<file path="src/rtl/fifo_sync_core.sv">
// fifo_sync_core: single-clock FIFO with occupancy count and overflow/underflow pulses
//   clk, rst_a (async, active-low)
//   data_in/wr_en    : write side, word stored when the write is accepted
//   rd_en/data_out   : read side, data_out registered one cycle after an accepted read
//   full/empty/count : registered status, consistent with each other every cycle
//   overflow/underflow : one-cycle pulse after a rejected write/read
module fifo_sync_core #(
  parameter int DATA_W = 4,
  parameter int DEPTH  = 8
) (
  input  logic                         clk,
  input  logic                         rst_a,
  input  logic [DATA_W-1:0]            data_in,
  input  logic                         wr_en,
  input  logic                         rd_en,
  output logic [DATA_W-1:0]            data_out,
  output logic                         full,
  output logic                         empty,
  output logic [$clog2(DEPTH):0]       count,
  output logic                         overflow,
  output logic                         underflow
);
  localparam int ADDR_W = $clog2(DEPTH);
  localparam logic [ADDR_W:0] FULL_CNT = (ADDR_W+1)'(DEPTH);
  logic [DATA_W-1:0] mem [DEPTH];
  logic [ADDR_W-1:0] wr_ptr_q, wr_ptr_d, rd_ptr_q, rd_ptr_d;
  logic [ADDR_W:0]   count_q, count_d;
  logic [DATA_W-1:0] data_out_q, data_out_d;
  logic              full_q, full_d, empty_q, empty_d;
  logic              overflow_q, overflow_d, underflow_q, underflow_d;
  logic              wr_acc, rd_acc;
  always_comb begin
    rd_acc      = rd_en & ~empty_q;
    // a read in the same cycle frees the slot, so a full FIFO still takes the write
    wr_acc      = wr_en & (~full_q | rd_acc);
    wr_ptr_d    = wr_acc ? wr_ptr_q + 1'b1 : wr_ptr_q;
    rd_ptr_d    = rd_acc ? rd_ptr_q + 1'b1 : rd_ptr_q;
    count_d     = (wr_acc & ~rd_acc) ? count_q + 1'b1 :
                  (rd_acc & ~wr_acc) ? count_q - 1'b1 : count_q;
    data_out_d  = rd_acc ? mem[rd_ptr_q] : data_out_q;
    full_d      = count_d == FULL_CNT;
    empty_d     = count_d == '0;
    overflow_d  = wr_en & ~wr_acc;
    underflow_d = rd_en & ~rd_acc;
  end
  always_ff @(posedge clk or negedge rst_a) begin
    if (!rst_a) begin
      wr_ptr_q    <= '0;
      rd_ptr_q    <= '0;
      count_q     <= '0;
      data_out_q  <= '0;
      full_q      <= 1'b0;
      empty_q     <= 1'b1;
      overflow_q  <= 1'b0;
      underflow_q <= 1'b0;
    end else begin
      wr_ptr_q    <= wr_ptr_d;
      rd_ptr_q    <= rd_ptr_d;
      count_q     <= count_d;
      data_out_q  <= data_out_d;
      full_q      <= full_d;
      empty_q     <= empty_d;
      overflow_q  <= overflow_d;
      underflow_q <= underflow_d;
    end
  end
  // storage is not reset; pointers returning to zero make stale words unreachable
  always_ff @(posedge clk)
    if (wr_acc) mem[wr_ptr_q] <= data_in;
  assign data_out  = data_out_q;
  assign full      = full_q;
  assign empty     = empty_q;
  assign count     = count_q;
  assign overflow  = overflow_q;
  assign underflow = underflow_q;
endmodule

</file>
<file path="config.mk">
export PLATFORM = asap7
export DESIGN_NAME = fifo_sync_core
export DESIGN_NICKNAME = d
export VERILOG_FILES = /design/src/rtl/fifo_sync_core.sv
export SDC_FILE = /design/constraint.sdc
export NUM_CORES = 1
export LEC_CHECK = 0
export ABC_CLOCK_PERIOD_IN_PS = 280
export BUFFER_PORTS_ARGS = -buffer_cell BUFx4_ASAP7_75t_R
export CORE_UTILIZATION = 60
export CORNER = TC
export DETAILED_ROUTE_END_ITERATION = 10
export PLACE_DENSITY = 0.88
export SLEW_MARGIN = 20
export SYNTH_ARGS = -nofsm -noshare
export SYNTH_HDL_FRONTEND = slang
export SYNTH_SLANG_ARGS = --single-unit
</file>
<file path="constraint.sdc">
# times in ps, capacitances in fF
create_clock -name clk -period 280 [get_ports clk]
set_input_delay 56 -clock clk [delete_from_list [all_inputs] [get_ports clk]]
set_output_delay 56 -clock clk [all_outputs]
set_load 5 [all_outputs]
</file>
# Word level (Yosys, flattened, before mapping)
# Memories as Yosys holds them, arrays and structs flattened. A register that Yosys moved wholly into a read port is not among the register bits.
# Cells that the tools add are included.
# W data, S select, Z words.
# totals
ff_bits,14
mem_bits_rw,32
input_bits,8
out_inout_bits,12
word_cells,30
memories,1
# memory_table
memory,depth,word_bits,rd,rd_ports_with_merged_regs,wr,line_no,source
mem,8,4,1,1,1,25,logic [DATA_W-1:0] mem [DEPTH];
# classes
addsub,4
n_eq_ne,1
n_mux,4
n_bitwise,11
n_reduce_logical,2
# op_table
op,n
$mux W4,2
$add A3 B1 Y3 const B,2
$and A1 B1 Y1,6
$add A4 B1 Y4 const B,1
$eq A4 B4 Y1 const B,1
$logic_not A4 Y1,1
$not A1 Y1,4
$sub A4 B1 Y4 const B,1
$mux W1,2
$logic_not A1 Y1,1
$or A1 B1 Y1,1

# Depth between registers and ports, before layout
# Gate-level depths: netlist of the first run.
# depth
word_depth,9
ltp_mapped,6
ltp_nobuf,4

# Worst setup path before layout of the first run
# OpenSTA, ideal clock, no wires.
# synth_timing
path_kind,register -> register
from,reg count_q[1] (netlist: count[1])
to,reg count_q[3] (netlist: count[3])
setup_ps,28.0
t_arrival_ps,218.0
t_required_ps,252.0
setup_slack_ps,34.0
path_stages_with_launch,5
path_buffers,0
synth_period_minus_slack_ps,246.0
path_cell_list,DFFASRHQNx1 INVx1 AND5x1 AO32x1 XNOR2x1
# synth_via
elab_chain_len,3
elab_cells_between_ends,4
cone_classes,add/sub: 2; mux: 2
# synth_lines
item,line_no,source
start: declaration,27,"logic [ADDR_W:0] count_q, count_d;"
start signal: assignment,59,count_q <= count_d;
$sub A4 B1 Y4,39,(rd_acc & ~wr_acc) ? count_q - 1'b1 : count_q;
$mux W4,39,
$mux W4 *,38,count_d = (wr_acc & ~rd_acc) ? count_q + 1'b1 :
named net count_d[3],27,
# The timed path passes the listed nets; every way through them passes the cells marked *.
# A chain may end at the register's enable or synchronous reset.

# Worst setup path after layout of the first run
# layout_timing
from,reg count_q[1] (netlist: count[1])
to,out count[1]
# layout_rtl
item,line_no,source
end: declaration,19,"output logic [$clog2(DEPTH):0] count,"
# No word-level cell between the ends.

==> results of run 1 <==
flip-flops by register name (all words and copies together) (netlist names):
signal / count
count: 4
empty: 1
data_out: 4
rd_ptr_q: 3
mem: 32
wr_ptr_q: 3
overflow: 1
full: 1
underflow: 1
final cells by class:
cell class	count	area, um^2	area share, %
Clock buffer	5	0.365	0.915
Tap cell	56	1.63	4.10
Timing Repair Buffer	25	2.45	6.15
Sequential cell	50	16.2	40.5
Inverter	18	0.860	2.16
Tie cell	18	0.787	1.98
Multi-Input combinational cell	162	17.0	42.7
Clock inverter	3	0.569	1.43
metrics by stage:
| step | utilization [%] | std cells | hold slack [ps] |
|---|---|---|---|
| after detailed placement | 66.9 | 327 | 65.2 |
| after floorplan | - | 262 | 29.3 |
| after global routing | 68.7 | 337 | 2.86 |
| after CTS | 68.6 | 336 | 4.70 |
| after global placement | 66.9 | 327 | 65.0 |
| final | 68.7 | 337 | 5.07 |
power breakdown:
group          leakage (nW)  internal (W)  switching (W)
combinational          17.1      0.000266       0.000236
clock                 0.799     0.0000272      0.0000795
sequential             10.4      0.000375       0.000109
worst max path at each step:
stage          depth (start not counted)   endpoint  slack (ps)
2_1_floorplan                          4   count[3]          34
3_3_place_gp                           5  mem[6][0]          27
3_5_place_dp                           4  mem[3][3]          24
4_1_cts                                2   count[0]           8
5_1_grt                                2   count[1]           2
6_report                               2   count[1]          10
per-layer routing:
layer	GRT usage [%]	vias up	share of wire (%)	routed length [um]
M7	0	-	0	0
M6	0	0	0	0
M5	2.55	0	2.9	18
M4	2.24	23	8.4	52
M3	14.2	147	47	287
M2	20.5	1290	42	259
M1	-	876	-	-
what timing repair did:
item                                    CTS  global route
endpoints found under the setup margin    0             1
resized for setup                         0             0
endpoints found under the hold margin    18             0
hold buffers                              1             0
setup buffers                             0             1
cells in the final DEF (no fill, tap or decap):
| cell type | synthesis | final |
|---|---|---|
| INVx3 | 1 | 1 |
| AOI21x1 | 1 | 1 |
| NAND3x1 | 1 | 1 |
| AO33x2 | 8 | 8 |
| NAND2x2 | 1 | 1 |
| OR2x2 | 1 | 1 |
| NOR2x1 | 9 | 9 |
| INVx6 | 0 | 1 |
| OR3x1 | 2 | 2 |
| OA21x2 | 28 | 28 |
| AND4x1 | 2 | 2 |
| INVx5 | 0 | 1 |
| AO21x1 | 8 | 8 |
| AND5x2 | 1 | 1 |
| INVx1 | 16 | 16 |
| OAI21x1 | 1 | 1 |
| BUFx3 | 4 | 5 |
| AND3x1 | 1 | 1 |
| AND2x2 | 9 | 9 |
| AO222x2 | 2 | 2 |
| CKINVDCx6p67 | 0 | 1 |
| OR4x1 | 2 | 2 |
| BUFx2 | 2 | 6 |
| XNOR2x2 | 7 | 7 |
| TIEHIx1 | 1 | 18 |
| BUFx4 | 0 | 19 |
| NAND2x1 | 65 | 65 |
| DFFHQNx1 | 32 | 32 |
| OR5x1 | 5 | 5 |
| OA31x2 | 4 | 4 |
| XNOR2x1 | 1 | 1 |
| AND5x1 | 2 | 2 |
| INVx4 | 1 | 1 |
| AO32x1 | 1 | 1 |
| DFFASRHQNx1 | 18 | 18 |
worst max-delay path, delay by kind of cell, from the launching register on:
family	cells	cell delay [ps]
buf+inv	2	63
flops	1	89
cells by family after synthesis:
| family | share of synthesized area [%] |
|---|---|
| other | 0.122 |
| buffers and inverters | 6.98 |
| and+or+nand+nor | 26.4 |
| xor gates and xnor gates | 3.63 |
| DFF | 45.2 |
| AOI/OAI and AO/OA | 17.6 |
==> impl_metrics.csv, run 1 <==
group,metric,value,unit
final_layout,synthToLayoutAreaGrowth,11.6,%
timing,finalSetupTns,0,ps
floorplanning,die_x,9.72,um
floorplanning,die_h,9.72,um
placed_design,post-place-ws,24.4,ps
yosys,synth.avg_cell_area,0.146,um^2
yosys,synth_common_cells,"NAND2x1, DFFHQNx1, OA21x2",
yosys,synth_seq_cells,50,
grt,grtUsageTotal,8.06,%
timing,fin_crit,270,ps
yosys,yosysUniqueCellTypes,33,
critical_path,worstPathMaxFanout,6,
final_layout,fin_area,39.8,um^2
floorplanning,fp.coreArea,58.0,um^2
critical_path,arrival,214,ps
yosys,async_reset_ff_share,36.0,%
routing,antenna_left,0,
grt,grt-ovfl-total,0,
clocking,clk_pin_slew,54,ps
yosys,yosysSeqAreaShare,45.2,%
yosys,synth_top_area_share,26.1,%
routing,drt_wl_total,617,um
timing,max_freq,3.70,GHz
power,p_leak,28.3,nW
grt,grt_max_degree,19,
yosys,yosysMostFrequentCell,"NAND2x1",
timing,rsz0062_at_grt,"no",
grt,grt_pass1_wl,993,um
placed_design,gp_congestion,0.547,
clocking,h-tree-depth,2,
critical_path,reg2reg_slack,17,ps
final_layout,fillers,287,
grt,grt_pass1_vias,2046,
yosys,syn_inst,245,
floorplanning,rows,28,
final_layout,layout.nets,288,
routing,remaining_drc_errors,0,
placed_design,dp_hpwl,449,um
floorplanning,ioPinCount,20,
critical_path,crit_chain,"INVx1, BUFx4",
final_layout,diodes,0,
critical_path,r2r-start,"empty",
critical_path,crit_start,"count[1]",
critical_path,path_class,"flop to output port",
yosys,ys_warn_count,1,
run,drv_cap,0,
clocking,ctsLongestPathBuffers,2,
clocking,cts_tree,"built",
routing,drtIter0Drc,59,
timing,finClkSkew,7.79,ps
clocking,cts_root_buf,"BUFx2",
clocking,clock-sinks,50,
yosys,yosysTopAreaCell,"DFFHQNx1",
critical_path,endpoint_kind,"output port",
timing,setup_viol,0,
floorplanning,initial_core_util,61.6,%
routing,first_pass_iters,2,
timing,finalCritPeriodShare,96.6,%
critical_path,worstSetupStartpointType,"flop",
timing,drv_slew,0,
power,power_density,27400,mW/mm^2
clocking,clkLatencyLatePin,62,ps
critical_path,r2r_cells,4,
timing,fin_ws,9.56,ps
routing,drt-wirelength-per-cell,1.83,um
final_layout,drive_gt1_share,34.2,%
clocking,numCtsBuffers,5,
hold_path,hp-class,"input port to asynchronous set/reset pin",
timing,tightest_slew,74.5,ps
critical_path,cp_slowest_cell,"DFFASRHQNx1",
yosys,synth_flop_cell,"DFFHQNx1",
run_status,status,"complete, no violations",
timing,final_hold_viol_count,0,
power,peakVddDrop,0.00527,V
power,p_total,0.00109,W
yosys,synth.area.top_cells,"DFFHQNx1, DFFASRHQNx1, NAND2x1",
placed_design,place_area,38.8,um^2
floorplanning,dieArea,94.4,um^2
critical_path,cp.required,224,ps
routing,vias,2336,
yosys,syn_area,35.7,um^2
critical_path,r2r-end,"mem[7][0]",
timing,slew-limit-headroom,76.7,%
routing,via_per_inst,6.93,
critical_path,max_stage_delay,89,ps
placed_design,port_buffers,19,
Power figures use the tool's default switching activity.
==> run 2, diff against run 1 <==
--- a/config.mk
+++ b/config.mk
@@ -7,10 +7,10 @@
 export LEC_CHECK = 0
 export ABC_CLOCK_PERIOD_IN_PS = 280
 export BUFFER_PORTS_ARGS = -buffer_cell BUFx4_ASAP7_75t_R
-export CORE_UTILIZATION = 60
+export CORE_UTILIZATION = 40
 export CORNER = TC
 export DETAILED_ROUTE_END_ITERATION = 10
-export PLACE_DENSITY = 0.88
+export PLACE_DENSITY = 0.66
 export SLEW_MARGIN = 20
 export SYNTH_ARGS = -nofsm -noshare
 export SYNTH_HDL_FRONTEND = slang
==> run 2 against run 1 <==
Wire length decreased by 4.7%. Sequential share of layout area decreased by 0.10 points. Critical path type is now flop to flop. Critical endpoint is now mem[5][0]. Sequential power is 3% lower. Highest routed layer unchanged.
==> impl_metrics.csv, run 2 (synthesized netlist as in run 1, its figures left out) <==
group,metric,value,unit
run_status,status,"complete, no violations",
timing,drv_slew,0,
clocking,cts_root_buf,"BUFx2",
routing,dr_wl_m4,50,um
power,power_density,26900,mW/mm^2
routing,drt_wl_total,588,um
run,drv_cap,0,
grt,grt_max_degree,20,
clocking,cts_tree,"built",
final_layout,final_cell_mix,"NAND2x1, DFFHQNx1, OA21x2, BUFx4",
clocking,clock-sinks,50,
critical_path,r2r-end,"mem[5][0]",
routing,vias,2171,
final_layout,diodes,0,
final_layout,regMostFlops,"mem",
placed_design,dp_hpwl,433,um
placed_design,place_area,39.2,um^2
placed_design,gp_congestion,0.522,
routing,remaining_drc_errors,0,
critical_path,path_class,"flop to flop",
timing,finalSetupTns,0,ps
critical_path,r2r-start,"empty",
floorplanning,fp.coreArea,86.3,um^2
floorplanning,rows,34,
hold_path,hp-class,"input port to asynchronous set/reset pin",
timing,final_hold_viol_count,0,
critical_path,cp_slowest_cell,"DFFASRHQNx1",
routing,via_per_inst,6.22,
floorplanning,dieArea,131,um^2
timing,tightest_slew,75.9,ps
grt,grt_pass1_vias,1986,
timing,finalCritPeriodShare,94.2,%
critical_path,crit_family,"simple AND/OR/NAND/NOR gates",
final_layout,synthToLayoutAreaGrowth,11.8,%
clocking,clk_pin_slew,44,ps
final_layout,largest_register_ffs,32,
floorplanning,ioPinCount,20,
routing,antenna_left,0,
critical_path,reg2reg_slack,16,ps
routing,first_pass_iters,4,
critical_path,arrival,308,ps
placed_design,port_buffers,19,
grt,grt_pass1_wl,997,um
clocking,cts-resized-gates,0,
timing,fin_ws,16.2,ps
routing,wl_m3,258,um
power,p_leak,28.3,nW
final_layout,layout.nets,288,
final_layout,fin_area,39.9,um^2
timing,finClkSkew,6.30,ps
grt,grt-ovfl-total,0,
placed_design,post-place-ws,23.7,ps
critical_path,worstSetupStartpointType,"flop",
clocking,ctsLongestPathBuffers,2,
critical_path,endpoint_kind,"flop",
critical_path,r2r_cells,4,
floorplanning,initial_core_util,41.4,%
final_layout,final_common_cell,"NAND2x1",
grt,grtUsageTotal,5.80,%
timing,rsz0062_at_grt,"no",
timing,fin_crit,264,ps
clocking,clkLatencyLatePin,57,ps
routing,m2_length,259,um
critical_path,max_stage_delay,87,ps
critical_path,cp.required,325,ps
power,peakVddDrop,0.00736,V
final_layout,fin_util,46.3,%
routing,top_layer,"M5",
final_layout,drive_gt1_share,34.2,%
clocking,h-tree-depth,2,
routing,drtIter0Drc,81,
floorplanning,die_x,11.5,um
routing,drt-wirelength-per-cell,1.68,um
clocking,numCtsBuffers,5,
timing,max_freq,3.79,GHz
timing,setup_viol,0,
timing,slew-limit-headroom,76.3,%
critical_path,critPathBufInv,0,
critical_path,worstPathMaxFanout,9,
critical_path,crit_chain,"AOI21x1, OR5x1, NAND2x1, OA21x2",
floorplanning,die_h,11.5,um
run 2: cell types whose count changed in the layout (fill, tap and decap cells not counted), sizes merged:
cell | previous run | this run
BUF | 30 | 32
CKINVDC | 1 | 0
INV | 20 | 19
run 2: worst max-delay path by stage:
stage                            to     start  slack, ps  cells after the start
after floorplan            count[3]  count[1]         34                      4
final                     mem[5][0]     empty         16                      4
after detailed placement  mem[2][1]     empty         24                      4
after CTS                  count[0]  count[0]          7                      2
after global placement    mem[3][1]     rd_en         26                      5
after global routing      mem[5][1]     empty          5                      4
run 2: cell type report:
class,instances,area [um^2]
clock buffer,7,0.554
clock inverter,1,0.0729
fill,453,46.3
inverter,18,0.860
multi-input combinational,162,17.0
sequential,50,16.2
tap,68,1.98
tie,18,0.787
timing repair buffer,25,2.51
run 2: per-stage QoR:
stage | hold WS [ps] | total power, W | instances
after global placement | 65.0 | 0.000985 | 339
after detailed placement | 65.1 | 0.000988 | 339
after CTS | 9.34 | 0.00108 | 348
after floorplan | 29.3 | 0.000921 | 262
final | 9.96 | 0.00107 | 349
after global routing | 5.09 | 0.00112 | 349
run 2: routing by layer:
layer,track usage (%),vias to the layer above
M1,-,876
M2,14.6,1176
M3,10.4,98
M4,1.77,21
M5,1.74,0
M6,0,0
M7,0,-
run 2: report_power, final:
| part | internal [W] | switching, W |
|---|---|---|
| sequential | 0.000374 | 0.0000945 |
| clock | 0.0000297 | 0.0000649 |
| combinational | 0.000268 | 0.000243 |
run 2: what timing repair did:
action                     4_1_cts  5_1_grt
setup buffers                    0        1
hold buffers                     1        0
hold endpoints to repair        17        0
setup endpoints to repair        0        1
==> run 3, diff against run 2 <==
--- a/config.mk
+++ b/config.mk
@@ -7,10 +7,12 @@
 export LEC_CHECK = 0
 export ABC_CLOCK_PERIOD_IN_PS = 280
 export BUFFER_PORTS_ARGS = -buffer_cell BUFx4_ASAP7_75t_R
+export CORE_ASPECT_RATIO = 1.5
 export CORE_UTILIZATION = 40
 export CORNER = TC
 export DETAILED_ROUTE_END_ITERATION = 10
 export PLACE_DENSITY = 0.66
+export RECOVER_POWER = 50
 export SLEW_MARGIN = 20
 export SYNTH_ARGS = -nofsm -noshare
 export SYNTH_HDL_FRONTEND = slang
==> run 3 against run 2 <==
Maximum frequency decreased by 2.3%. Sequential share of layout area decreased by 0.26 points. Die area increased by 0.58%. Non-clock buffer count unchanged. Sequential power about the same. Register-to-register slack improved by 12 ps. Clock power increased by 17%. Power increased by 0.86%. First-iteration DRC count decreased by 33%. Wire length increased by 4.8%.
==> impl_metrics.csv, run 3 (synthesized netlist as in run 1, its figures left out) <==
group,metric,value,unit
critical_path,reg2reg_slack,28,ps
timing,finalCritPeriodShare,96.4,%
run,drv_cap,0,
timing,rsz0062_at_grt,"no",
clocking,cts_root_buf,"BUFx4",
final_layout,fin_util,46.2,%
run_status,status,"complete, no violations",
routing,drtIter0Drc,54,
grt,grt_pass1_vias,2141,
clocking,clk_pin_slew,27,ps
power,p_total,0.00108,W
routing,drt_wl_total,616,um
clocking,clock-sinks,50,
floorplanning,die_h,13.6,um
critical_path,arrival,214,ps
timing,drv_slew,0,
final_layout,fillers,431,
clocking,numCtsBuffers,5,
clocking,hold_buffers,1,
timing,slew-limit-headroom,74.1,%
critical_path,endpoint_kind,"output port",
timing,setup_viol,0,
timing,finalSetupTns,0,ps
floorplanning,dieArea,132,um^2
timing,max_freq,3.70,GHz
floorplanning,rows,42,
critical_path,r2r_cells,5,
routing,first_pass_iters,2,
grt,grt_max_degree,19,
final_layout,drive_gt1_share,33.5,%
hold_path,hp-class,"input port to asynchronous set/reset pin",
critical_path,r2r-start,"empty",
clocking,cts_tree,"built",
timing,finClkSkew,4.10,ps
final_layout,synthToLayoutAreaGrowth,12.6,%
power,power_density,26900,mW/mm^2
grt,grt-ovfl-total,0,
clocking,clkLatencyLatePin,59,ps
placed_design,port_buffers,19,
clocking,cts-resized-gates,0,
timing,tightest_slew,82.9,ps
clocking,h-tree-depth,2,
grt,m3_usage,13.8,%
final_layout,diodes,0,
critical_path,cp.required,224,ps
timing,final_hold_viol_count,0,
power,p_leak,28.2,nW
clocking,cts_setup_buffers,0,
timing,fin_crit,270,ps
floorplanning,fp.coreArea,87.0,um^2
final_layout,final_cell_mix,"NAND2x1, DFFHQNx1, OA21x2, BUFx4",
placed_design,gp_congestion,0.512,
floorplanning,initial_core_util,41.1,%
floorplanning,die_x,9.72,um
critical_path,worstPathMaxFanout,5,
grt,grt_pass1_wl,1020,um
critical_path,worstSetupStartpointType,"flop",
final_layout,regMostFlops,"mem",
floorplanning,ioPinCount,20,
final_layout,final_common_cell,"NAND2x1",
critical_path,path_class,"flop to output port",
routing,via_per_inst,6.09,
routing,vias,2223,
routing,antenna_left,0,
clocking,ctsLongestPathBuffers,2,
grt,busiest_layer,"M3",
grt,use_m4,1.78,%
placed_design,dp_hpwl,454,um
grt,use_m2,11.7,%
final_layout,largest_register_ffs,32,
critical_path,crit_start,"count[0]",
power,peakVddDrop,0.00657,V
routing,drt-wirelength-per-cell,1.69,um
critical_path,r2r-end,"count[3]",
routing,remaining_drc_errors,0,
final_layout,layout.nets,288,
grt,grtUsageTotal,6.12,%
==> run 3: cell types whose count changed in the layout (fill, tap and decap cells not counted), sizes merged <==
cell / previous run / this run
BUF: 32 / 33
INV: 19 / 18
==> run 3: per-stage QoR <==
stage	hold WS [ps]	area (um^2)	std cells	setup slack, ps
floorplan	29.3	36.5	262	34.0
global placement	66.0	39.7	356	24.1
detailed placement	66.1	39.7	356	24.1
CTS	12.8	40.5	365	8.72
global route	18.1	40.2	365	1.16
finish	17.7	40.2	365	10.0
==> run 3: power breakdown <==
group / internal, W / leakage [nW] / switching (W)
Clock: 0.0000460 / 0.870 / 0.0000650
Combinational: 0.000264 / 17.0 / 0.000238
Sequential: 0.000376 / 10.4 / 0.0000954
==> run 3: how the worst max path moves through the flow <==
stage | endpoint | slack [ps] | cells after the start
2_1_floorplan | count[3] | 34 | 4
3_3_place_gp | mem[3][2] | 24 | 5
3_5_place_dp | mem[3][3] | 24 | 5
4_1_cts | count[0] | 9 | 2
5_1_grt | count[0] | 1 | 2
6_report | count[0] | 10 | 2
==> run 3: critical path: stages, from the launching register on <==
cell and delay, ps:
DFFASRHQNx1 79, INVx1 35, BUFx4 40
==> run 3: per-layer routing <==
layer  part of all wire, %  vias to the layer above  routed length [um]
M7                       0                        -                   0
M6                       0                        0                   0
M5                     2.6                        0                  16
M4                     5.2                       14                  32
M3                      54                       80                 334
M2                      38                     1252                 232
M1                       -                      877                   -
==> run 3: cell type report <==
type	count	area, um^2	share of cell area, %
well taps	84	2.45	6.09
flip-flops and latches	50	16.2	40.2
clock buffers	8	0.773	1.92
inverters	18	0.860	2.14
repair buffers	25	2.39	5.95
multi-input cells	162	16.8	41.8
tie cells	18	0.787	1.96
